$ cat src/rtl/redmule_mx_store_arbiter.sv
// redmule_mx_store_arbiter
// Schedules the MX output path onto the single Z store stream. Packed FP8 value
// beats pass straight through. Per-block 8-bit shared exponents are packed into
// full store beats. The two sources are round-robin arbitrated onto one stream.
// The block tracks beats/bytes per job, flushes a trailing partial exponent beat
// and pulses done_o when the job has fully drained.
// Optional feature: define REDMULE_MX_STORE_PERF_EN to add the perf_stall_o and
// perf_exp_beats_o counters.

module redmule_mx_store_arbiter #(
    parameter int unsigned DATAW_ALIGN  = 512,
    parameter int unsigned EXP_PER_BEAT = DATAW_ALIGN / 8,
    parameter int unsigned CNT_W        = 16
) (
    input  logic                       clk_i,
    input  logic                       rst_ni,
    input  logic                       clear_i,
    input  logic                       start_i,
    input  logic [CNT_W-1:0]           val_beats_i,
    input  logic [CNT_W-1:0]           exp_bytes_i,
    input  logic                       val_valid_i,
    input  logic [DATAW_ALIGN-1:0]     val_data_i,
    input  logic [DATAW_ALIGN/8-1:0]   val_strb_i,
    output logic                       val_ready_o,
    input  logic                       exp_valid_i,
    input  logic [7:0]                 exp_data_i,
    output logic                       exp_ready_o,
    output logic                       out_valid_o,
    output logic [DATAW_ALIGN-1:0]     out_data_o,
    output logic [DATAW_ALIGN/8-1:0]   out_strb_o,
    output logic                       out_sel_o,
    input  logic                       out_ready_i,
    output logic                       busy_o,
    output logic                       done_o
`ifdef REDMULE_MX_STORE_PERF_EN
    ,
    output logic [31:0]                perf_stall_o,
    output logic [15:0]                perf_exp_beats_o
`endif
);

    localparam int unsigned STRB_W = DATAW_ALIGN / 8;
    localparam int unsigned FILL_W = $clog2(EXP_PER_BEAT + 1);
    localparam int unsigned LANE_W = $clog2(EXP_PER_BEAT);

    localparam logic [1:0] ST_IDLE = 2'd0;
    localparam logic [1:0] ST_RUN  = 2'd1;
    localparam logic [1:0] ST_DONE = 2'd2;

    localparam logic SRC_VAL = 1'b0;
    localparam logic SRC_EXP = 1'b1;

    // Registered state
    logic [1:0]             state_q,       state_d;
    logic [CNT_W-1:0]       val_rem_q,     val_rem_d;
    logic [CNT_W-1:0]       exp_rem_q,     exp_rem_d;
    logic [FILL_W-1:0]      fill_q,        fill_d;
    logic [DATAW_ALIGN-1:0] exp_buf_q,     exp_buf_d;
    logic [STRB_W-1:0]      exp_strb_q,    exp_strb_d;
    logic                   exp_pending_q, exp_pending_d;
    logic                   lock_q,        lock_d;
    logic                   grant_q,       grant_d;
    logic                   rr_q,          rr_d;

    // Combinational helpers
    logic                   run;
    logic                   val_req;
    logic                   exp_req;
    logic                   grant;
    logic                   out_hs;
    logic                   val_hs;
    logic                   exp_hs;
    logic                   exp_acc;
    logic [FILL_W-1:0]      fill_inc;
    logic [EXP_PER_BEAT:0]  strb_wide;

    assign run      = (state_q == ST_RUN);
    assign val_req  = run && (val_rem_q != '0) && val_valid_i;
    assign exp_req  = exp_pending_q;
    assign fill_inc = fill_q + FILL_W'(1);

    // Grant selection: a locked beat keeps its source, otherwise round-robin
    // between the two requesters, or the single requester if only one asks.
    always_comb begin
        // NOTE: every combinational output gets a default first so no path
        // leaves it unassigned, which would otherwise infer a latch.
        grant = SRC_VAL;
        if (lock_q) begin
            grant = grant_q;
        end else if (val_req && exp_req) begin
            grant = ~rr_q;
        end else if (exp_req) begin
            grant = SRC_EXP;
        end
    end

    assign out_valid_o = (grant == SRC_EXP) ? exp_req : val_req;
    assign out_sel_o   = out_valid_o && (grant == SRC_EXP);
    assign out_data_o  = !out_valid_o          ? '0 :
                         (grant == SRC_EXP)    ? exp_buf_q : val_data_i;
    assign out_strb_o  = !out_valid_o          ? '0 :
                         (grant == SRC_EXP)    ? exp_strb_q : val_strb_i;

    // Value path is a combinational pass-through gated by the grant, so it adds
    // no latency; it only opens while value beats are still owed for the job.
    assign val_ready_o = run && (val_rem_q != '0) && out_ready_i && (grant == SRC_VAL);
    assign exp_ready_o = run && !exp_pending_q && (exp_rem_q != '0);

    assign out_hs  = out_valid_o && out_ready_i;
    assign val_hs  = out_hs && (grant == SRC_VAL);
    assign exp_hs  = out_hs && (grant == SRC_EXP);
    assign exp_acc = exp_ready_o && exp_valid_i;

    assign busy_o = (state_q != ST_IDLE);
    assign done_o = (state_q == ST_DONE);

    // Strobe mask covering lanes [fill_inc-1:0] of the beat being closed.
    always_comb begin
        strb_wide = ((EXP_PER_BEAT + 1)'(1) << fill_inc) - (EXP_PER_BEAT + 1)'(1);
    end

    // Next-state logic: counters, exponent packer, lock/round-robin, job FSM.
    always_comb begin
        state_d       = state_q;
        val_rem_d     = val_rem_q;
        exp_rem_d     = exp_rem_q;
        fill_d        = fill_q;
        exp_buf_d     = exp_buf_q;
        exp_strb_d    = exp_strb_q;
        exp_pending_d = exp_pending_q;
        lock_d        = out_valid_o && !out_ready_i;
        grant_d       = grant;
        rr_d          = rr_q;

        if (out_hs) begin
            rr_d = grant;
        end

        if (val_hs) begin
            val_rem_d = val_rem_q - CNT_W'(1);
        end

        // Sending the exponent beat frees the buffer; it restarts all-zero so
        // lanes a later partial beat does not write read back as zero.
        if (exp_hs) begin
            exp_pending_d = 1'b0;
            exp_buf_d     = '0;
            exp_strb_d    = '0;
        end

        // Pack an accepted byte into the next lane; close the beat when full or
        // when it holds the job's last byte.
        if (exp_acc) begin
            exp_buf_d[8*fill_q[LANE_W-1:0] +: 8] = exp_data_i;
            exp_rem_d = exp_rem_q - CNT_W'(1);
            if ((fill_inc == FILL_W'(EXP_PER_BEAT)) || (exp_rem_d == '0)) begin
                exp_pending_d = 1'b1;
                exp_strb_d    = strb_wide[STRB_W-1:0];
                fill_d        = '0;
            end else begin
                fill_d = fill_inc;
            end
        end

        case (state_q)
            ST_IDLE: begin
                if (start_i) begin
                    state_d       = ST_RUN;
                    val_rem_d     = val_beats_i;
                    exp_rem_d     = exp_bytes_i;
                    fill_d        = '0;
                    exp_buf_d     = '0;
                    exp_strb_d    = '0;
                    exp_pending_d = 1'b0;
                    lock_d        = 1'b0;
                end
            end
            ST_RUN: begin
                // Uses next-state values so done_o follows the last beat by one cycle.
                if ((val_rem_d == '0) && (exp_rem_d == '0) && !exp_pending_d) begin
                    state_d = ST_DONE;
                end
            end
            ST_DONE: begin
                state_d = ST_IDLE;
            end
            default: begin
                state_d = ST_IDLE;
            end
        endcase
    end

    // State registers; clear_i behaves exactly like reset and drops in-flight data.
    always_ff @(posedge clk_i or negedge rst_ni) begin
        // NOTE: sequential state uses non-blocking assignments so every register
        // samples the pre-edge values regardless of statement order.
        if (!rst_ni) begin
            state_q       <= ST_IDLE;
            val_rem_q     <= '0;
            exp_rem_q     <= '0;
            fill_q        <= '0;
            // NOTE: the exponent buffer is reset (not left uninitialised like a
            // RAM) because unwritten lanes of a partial beat must read as zero.
            exp_buf_q     <= '0;
            exp_strb_q    <= '0;
            exp_pending_q <= 1'b0;
            lock_q        <= 1'b0;
            grant_q       <= SRC_VAL;
            rr_q          <= SRC_VAL;
        end else if (clear_i) begin
            state_q       <= ST_IDLE;
            val_rem_q     <= '0;
            exp_rem_q     <= '0;
            fill_q        <= '0;
            exp_buf_q     <= '0;
            exp_strb_q    <= '0;
            exp_pending_q <= 1'b0;
            lock_q        <= 1'b0;
            grant_q       <= SRC_VAL;
            rr_q          <= SRC_VAL;
        end else begin
            state_q       <= state_d;
            val_rem_q     <= val_rem_d;
            exp_rem_q     <= exp_rem_d;
            fill_q        <= fill_d;
            exp_buf_q     <= exp_buf_d;
            exp_strb_q    <= exp_strb_d;
            exp_pending_q <= exp_pending_d;
            lock_q        <= lock_d;
            grant_q       <= grant_d;
            rr_q          <= rr_d;
        end
    end

`ifdef REDMULE_MX_STORE_PERF_EN
    logic [31:0] perf_stall_q;
    logic [15:0] perf_exp_beats_q;

    // Performance counters, restarted whenever a new job is accepted.
    always_ff @(posedge clk_i or negedge rst_ni) begin
        if (!rst_ni) begin
            perf_stall_q     <= '0;
            perf_exp_beats_q <= '0;
        end else if (clear_i || (start_i && (state_q == ST_IDLE))) begin
            perf_stall_q     <= '0;
            perf_exp_beats_q <= '0;
        end else begin
            if (out_valid_o && !out_ready_i) begin
                perf_stall_q <= perf_stall_q + 32'd1;
            end
            if (exp_hs) begin
                perf_exp_beats_q <= perf_exp_beats_q + 16'd1;
            end
        end
    end

    assign perf_stall_o     = perf_stall_q;
    assign perf_exp_beats_o = perf_exp_beats_q;
`endif

endmodule

$ cat config.mk
export PLATFORM = ihp-sg13g2
export DESIGN_NAME = redmule_mx_store_arbiter
export DESIGN_NICKNAME = d
export VERILOG_FILES = /design/src/rtl/redmule_mx_store_arbiter.sv
export SDC_FILE = /design/constraint.sdc
export NUM_CORES = 2
export LEC_CHECK = 0
export BUFFER_PORTS_ARGS = -buffer_cell sg13g2_buf_1
export CORE_ASPECT_RATIO = 1.5
export CORE_MARGIN = 22
export CORE_UTILIZATION = 27
export DETAILED_ROUTE_END_ITERATION = 12
export PLACE_DENSITY_LB_ADDON = 0.08
export RECOVER_POWER = 25
export SLEW_MARGIN = 20
export SYNTH_ARGS = -nofsm -noshare
export SYNTH_HDL_FRONTEND = slang
export SYNTH_SLANG_ARGS = --single-unit
$ cat constraint.sdc
create_clock -name clk_i -period 3.7 [get_ports clk_i]
set_clock_uncertainty 0.1 [all_clocks]
set_input_delay 0.37 -clock clk_i [delete_from_list [all_inputs] [get_ports clk_i]]
set_output_delay 0.37 -clock clk_i [all_outputs]
set_load 0.005 [all_outputs]
Word-level counts from Yosys, hierarchy flattened
Cells that the tools add are included.
W data, S select, Z words.
{"block": "word_totals", "reg_bits": 621, "inputBits": 623, "word_cells": 102}
{"block": "classes", "add_sub_neg": 5, "eq_ne": 5, "shifts": 3, "muxes": 49, "n_bitwise": 2, "n_reduce_logical": 28}
{"cell": "$mux W512", "n": 7}
{"cell": "$bwmux W512", "n": 1}
{"cell": "$mux W64", "n": 8}
{"cell": "$shift A8 B34 Y512 const A", "n": 1}
{"cell": "$shiftx A8 B34 Y512", "n": 1}
{"cell": "$mux W16", "n": 8}
{"cell": "$shl A1 B7 Y64 const A", "n": 1}
{"cell": "$sub A64 B2 Y64 const B", "n": 1}
{"cell": "$logic_not A16 Y1", "n": 3}
{"cell": "$mux W7", "n": 5}
{"cell": "$neg A9 Y34", "n": 1}
{"cell": "$reduce_bool A16 Y1", "n": 2}
{"cell": "$sub A16 B1 Y16 const B", "n": 2}
{"cell": "$mux W1", "n": 16}
{"cell": "$logic_and A1 B1 Y1", "n": 15}
{"cell": "$add A7 B1 Y7 const B", "n": 1}
{"cell": "$eq A7 B7 Y1 const B", "n": 1}
{"cell": "$mux W2", "n": 3}
{"cell": "$pmux W2 S2", "n": 1}
{"cell": "$reduce_bool A2 Y1", "n": 2}
{"cell": "$logic_not A1 Y1", "n": 3}
{"cell": "$ne A3 B2 Y1 const B", "n": 1}
{"cell": "$ne A3 B3 Y1 const B", "n": 1}
{"cell": "$eq A2 B1 Y1 const B", "n": 1}
{"cell": "5 further kinds", "n": 6}

Depth between registers and ports, before layout
{"block": "depth", "ltp_word": 17, "depth_mapped": 15, "depth_no_buf": 7}

Worst setup path before layout
OpenSTA, ideal clock, no wires.
{"block": "synth_timing", "kind": "reg-to-output", "start": "reg val_rem_q[12]", "end": "out out_data_o[255]", "arrival_time_ns": 1.390, "slack_ns": 1.840, "stages_incl_launch_ff": 14, "cell_sequence": "dfrbpq_1 buf_8 nor4_2 nand4_1 buf_4 and2_1 buf_1 o21ai_1 a21o_1 buf_4 buf_16 buf_8 buf_4 a21oi_1"}
{"block": "synth_between", "elab_chain_cells": 8}
{"item": "start: declaration", "line": "55", "text": "logic [CNT_W-1:0] val_rem_q, val_rem_d;"}
{"item": "start signal: assignment", "line": "223", "text": "val_rem_q <= val_rem_d;"}
{"item": "$reduce_bool A16 Y1 (*)", "line": "78", "text": "assign val_req = run && (val_rem_q != '0) && val_valid_i;"}
{"item": "$logic_and A1 B1 Y1 (*) (2 in a row)", "line": "78"}
{"item": "$logic_and A1 B1 Y1", "line": "90", "text": "end else if (val_req && exp_req) begin"}
{"item": "$mux W1", "line": "90"}
{"item": "$mux W1", "line": "88", "text": "if (lock_q) begin"}
{"item": "$mux W512 / $mux W1 (equally long branches)", "line": "100, 97"}
{"item": "$mux W512 (*)", "line": "99", "text": "assign out_data_o = !out_valid_o ? '0 :"}
{"item": "end: declaration", "line": "29", "text": "output logic [DATAW_ALIGN-1:0] out_data_o,"}
Every way passes the cells marked *; elsewhere a longest branch is shown, timed or not.

Worst setup path after layout
{"block": "layout_timing", "start": "reg fill_q[2]", "end": "reg exp_buf_q[303]"}
{"block": "layout_between", "elab_chain_cells": 7}
{"item": "start: declaration", "line": "57", "text": "logic [FILL_W-1:0] fill_q, fill_d;"}
{"item": "start signal: assignment", "line": "225", "text": "fill_q <= fill_d;"}
{"item": "$neg A9 Y34 (*)", "line": "154", "text": "exp_buf_d[8*fill_q[LANE_W-1:0] +: 8] = exp_data_i;"}
{"item": "$shiftx A8 B34 Y512 / $shift A8 B34 Y512 (equally long branches)", "line": "154"}
{"item": "$bwmux W512 (*)", "line": "154"}
{"item": "$mux W512 (*)", "line": "153", "text": "if (exp_acc) begin"}
{"item": "$mux W512", "line": "167", "text": "if (start_i) begin"}
{"item": "$mux W512 (*)", "line": "165", "text": "case (state_q)"}
{"item": "$mux W512 (*)", "line": "210", "text": "end else if (clear_i) begin"}
{"item": "end signal: assignment", "line": "226", "text": "exp_buf_q <= exp_buf_d;"}
{"item": "end: declaration", "line": "58", "text": "logic [DATAW_ALIGN-1:0] exp_buf_q, exp_buf_d;"}
Marked as above.
A chain may end at the register's enable or synchronous reset.

==> impl_metrics.py <==
metrics = {
    "status": {
        "status": "finished with violations",
        "violations": "fanout limit",
    },
    "setup_path": {
        "slowest_delay_ns": 0.59,
        "slowest_stage": "a221oi_1",
        "endpoint_kind": "flop",
        "worstPathArrival_ns": 3.43,
        "required_ns": 3.83,
        "worstPathCellList": "buf_1 > or4_1 > o21ai_1 > a221oi_1 > buf_2 > nand2_1 > nor4_1 > a21o_1",
        "start_kind": "flop",
        "reg2reg_slack_ns": 0.41,
        "critical_path_class": "flop to flop",
        "crit_fanout": 8,
    },
    "logic_synthesis": {
        "synth_seq_cells": 621,
        "syn_area_um2": 69210,
        "ys_warn_count": 1,
        "syn_area_per_cell_um2": 14.31,
        "synthMuxAreaShare": 0.001075,
        "syn-num-nets": 5458,
        "yosys.area_share.simple": 0.2490,
        "synth_compound_area_frac": 0.1819,
        "seq_area_frac_synth": 0.4396,
        "yosys.cell_types.count": 41,
        "synth_comb_area_leader": "simple AND/OR/NAND/NOR gates",
        "synth_xor_area_frac": 0.004824,
        "netlist_instances": 4835,
        "synth_top_flop_cell": "dfrbpq_1",
    },
    "power": {
        "seqPwrFrac": 0.562,
        "p_total_uw": 16270,
        "vdd_drop_max_mv": 10.83,
        "p_switching_uw": 2937,
        "power.density_nw_per_um2": 203.8,
        "p_leak_uw": 11.13,
        "p_int_uw": 13330,
        "power.share.clock": 0.369,
        "combPwrFrac": 0.069,
        "swShare": 0.1805,
    },
    "grt": {
        "grt_start_max_net_pins": 17,
        "grt_overflow": 0,
        "antenna_found_initial": 6,
        "grt_pass1_wl_um": 375800,
        "grt_usage": 0.1142,
        "grt_pass1_vias": 40590,
    },
    "timing": {
        "rsz0062_at_grt": "false",
        "hold_violations": 0,
        "setup_viol": 0,
        "period_needed_ns": 3.292,
        "setup-tns-final_ns": 0,
        "drv_fanout": 3,
        "relSlewSlack": 0.6750,
        "fmax_mhz": 303.7,
        "drv_slew": 0,
        "min_period_over_period": 0.8898,
        "tightest_slew_ns": 0.8148,
    },
    "finish": {
        "utilization": 0.3136,
        "synthToLayoutAreaGrowth_pct": 15.40,
        "layout.cells.non_filler": 6291,
        "layout-drive-gt1-share": 0.04074,
        "fin_nets": 6905,
    },
    "clocking": {
        "htreeDepth": 4,
        "clock-sinks": 621,
        "clk_pin_slew_ns": 0.03,
        "cts_made_buffers": 95,
        "clkLatencyLatePin_ns": 0.36,
        "clockRootBuffer": "buf_16",
        "clockBufferDepth": 3,
        "cts_setup_buffers": 0,
        "cts_tree": "built",
    },
    "place": {
        "place_inst": 6169,
        "gp_congestion": 0.6478,
        "portBuffers": 1204,
        "hpwl_um": 232000,
    },
    "die": {
        "start_util": 0.2718,
        "die-width_um": 457.4,
        "nWellTaps": 0,
        "die_h_um": 664.1,
        "ioPinCount": 1205,
        "dieArea_um2": 303700,
        "core_um2": 254600,
        "row_count": 163,
    },
    "detailed_routing": {
        "detail_route.wl_per_cell_um": 43.95,
        "vias_per_cell": 6.173,
        "via_count": 38840,
        "ant_nets": 0,
        "drc_errors": 0,
        "dr.first_iter.drc_count": 1845,
        "wirelength_um": 276500,
        "dr.pass1.iters": 4,
    },
    "run": {
        "cap_violations": 0,
    },
    "hold_path": {
        "hp-class": "primary input to flop",
    },
}
-- routing by layer --
layer	routed length (um)	up-vias	share of wire	GRT usage
Metal1	-	19360	-	-
Metal2	137400	18770	0.50	0.2644
Metal3	132900	692	0.48	0.1963
Metal4	5858	17	0.021	0.001726
Metal5	283	-	0.0010	0.0002782
-- registers in the layout, indices dropped and copies added, names as in the netlist --
name	flops
val_rem_q	16
lock_q	1
exp_strb_q	64
rr_q	1
fill_q	7
exp_pending_q	1
exp_rem_q	16
exp_buf_q	512
state_q	2
grant_q	1
-- stage by stage --
stage               hold WS [ns]  cell area [um2]  worst slack [ns]
floorplan                 0.1620            69210             1.840
global placement          0.1712            75180            0.3680
detailed placement        0.1755            75200            0.3793
CTS                    0.0008427            79860            0.3153
global route            0.006679            79820           0.05793
finish                    0.1302            79870            0.4077
-- kinds of logic (layout without fill, tap and decap cells) --
kind of cell,Yosys count,count (layout)
muxes,4,4
DFF,621,621
and+or+nand+nor,2222,2222
AOI/OAI and AO/OA,1327,1327
buffers and inverters,638,2086
other,0,8
xor gates and xnor gates,23,23
-- critical path: cells and delay by family (launching register included) --
family | cells | cell delay (ns)
and+or+nand+nor | 3 | 1.39
buffers and inverters | 2 | 0.45
DFF | 1 | 0.23
AOI/OAI and AO/OA | 3 | 0.98
-- final cells by class --
type / count / area [um2]
multi-input cells: 3576 / 30210
flip-flops and latches: 621 / 30420
repair buffers: 1891 / 14230
clock buffers: 98 / 4424
fillers: 17680 / 174800
diodes: 8 / 43.55
inverters: 97 / 535.2
-- Yosys cell counts, drive strengths merged, types with 5 or more instances --
| library cell | count | share of area |
|---|---|---|
| a221oi | 8 | 0.0017 |
| or3 | 5 | 0.00094 |
| nand4 | 15 | 0.0024 |
| or4 | 6 | 0.0013 |
| a22oi | 225 | 0.035 |
| dfrbpq | 621 | 0.44 |
| xnor2 | 19 | 0.0040 |
| a21oi | 702 | 0.093 |
| nand2b | 15 | 0.0021 |
| nor4 | 25 | 0.0057 |
| o21ai | 372 | 0.049 |
| nor2 | 306 | 0.032 |
| nor3 | 54 | 0.0079 |
| nor2b | 17 | 0.0022 |
| inv | 97 | 0.0077 |
| a21o | 20 | 0.0037 |
| nand3 | 52 | 0.0068 |
| nand2 | 1647 | 0.18 |
| or2 | 9 | 0.0012 |
| buf | 541 | 0.12 |
| and2 | 55 | 0.0072 |
| and3 | 10 | 0.0018 |
-- final timing paths --
| path | end | cells past startpoint | start |
|---|---|---|---|
| setup / recovery | exp_buf_q[303] | 8 | fill_q[2] |
| hold / removal | exp_rem_q[14] | 3 | exp_bytes_i[14] |
| setup reg to reg | exp_buf_q[303] | 8 | fill_q[2] |
| hold reg to reg | exp_buf_q[254] | 2 | exp_buf_q[254] |
| max in group asynchronous | exp_buf_q[373] | 5 | rst_ni |
| min in group asynchronous | exp_buf_q[271] | 2 | rst_ni |
-- power by group through the flow --
stage                     registers, uW  clock network, uW  logic, uW
after CTS                          9150               6050       1130
after global placement             9230                  0       1120
after detailed placement           9230                  0       1120
after floorplan                    9220                  0        588
after global routing               9150               6300       1240
final                              9150               6010       1120
-- placed cells by master (no fill, tap or decap), types with 20 or more instances in the layout --
cell type and instances:
and2_1 55, nor3_1 46, a21oi_1 696, o21ai_1 372, inv_1 95, nand3_1 52
a21o_1 20, nand2_2 58, a22oi_1 225, buf_2 46, nor2_1 300, dfrbpq_1 621
buf_1 1811, nand2_1 1589, buf_16 98
-- timing repair --
action | CTS | global route
resized for setup | 1 | 0
setup endpoints to repair | 195 | 0
hold endpoints to repair | 14 | 2
hold buffers | 14 | 2
Note: power is estimated with default switching activity, not from simulation.
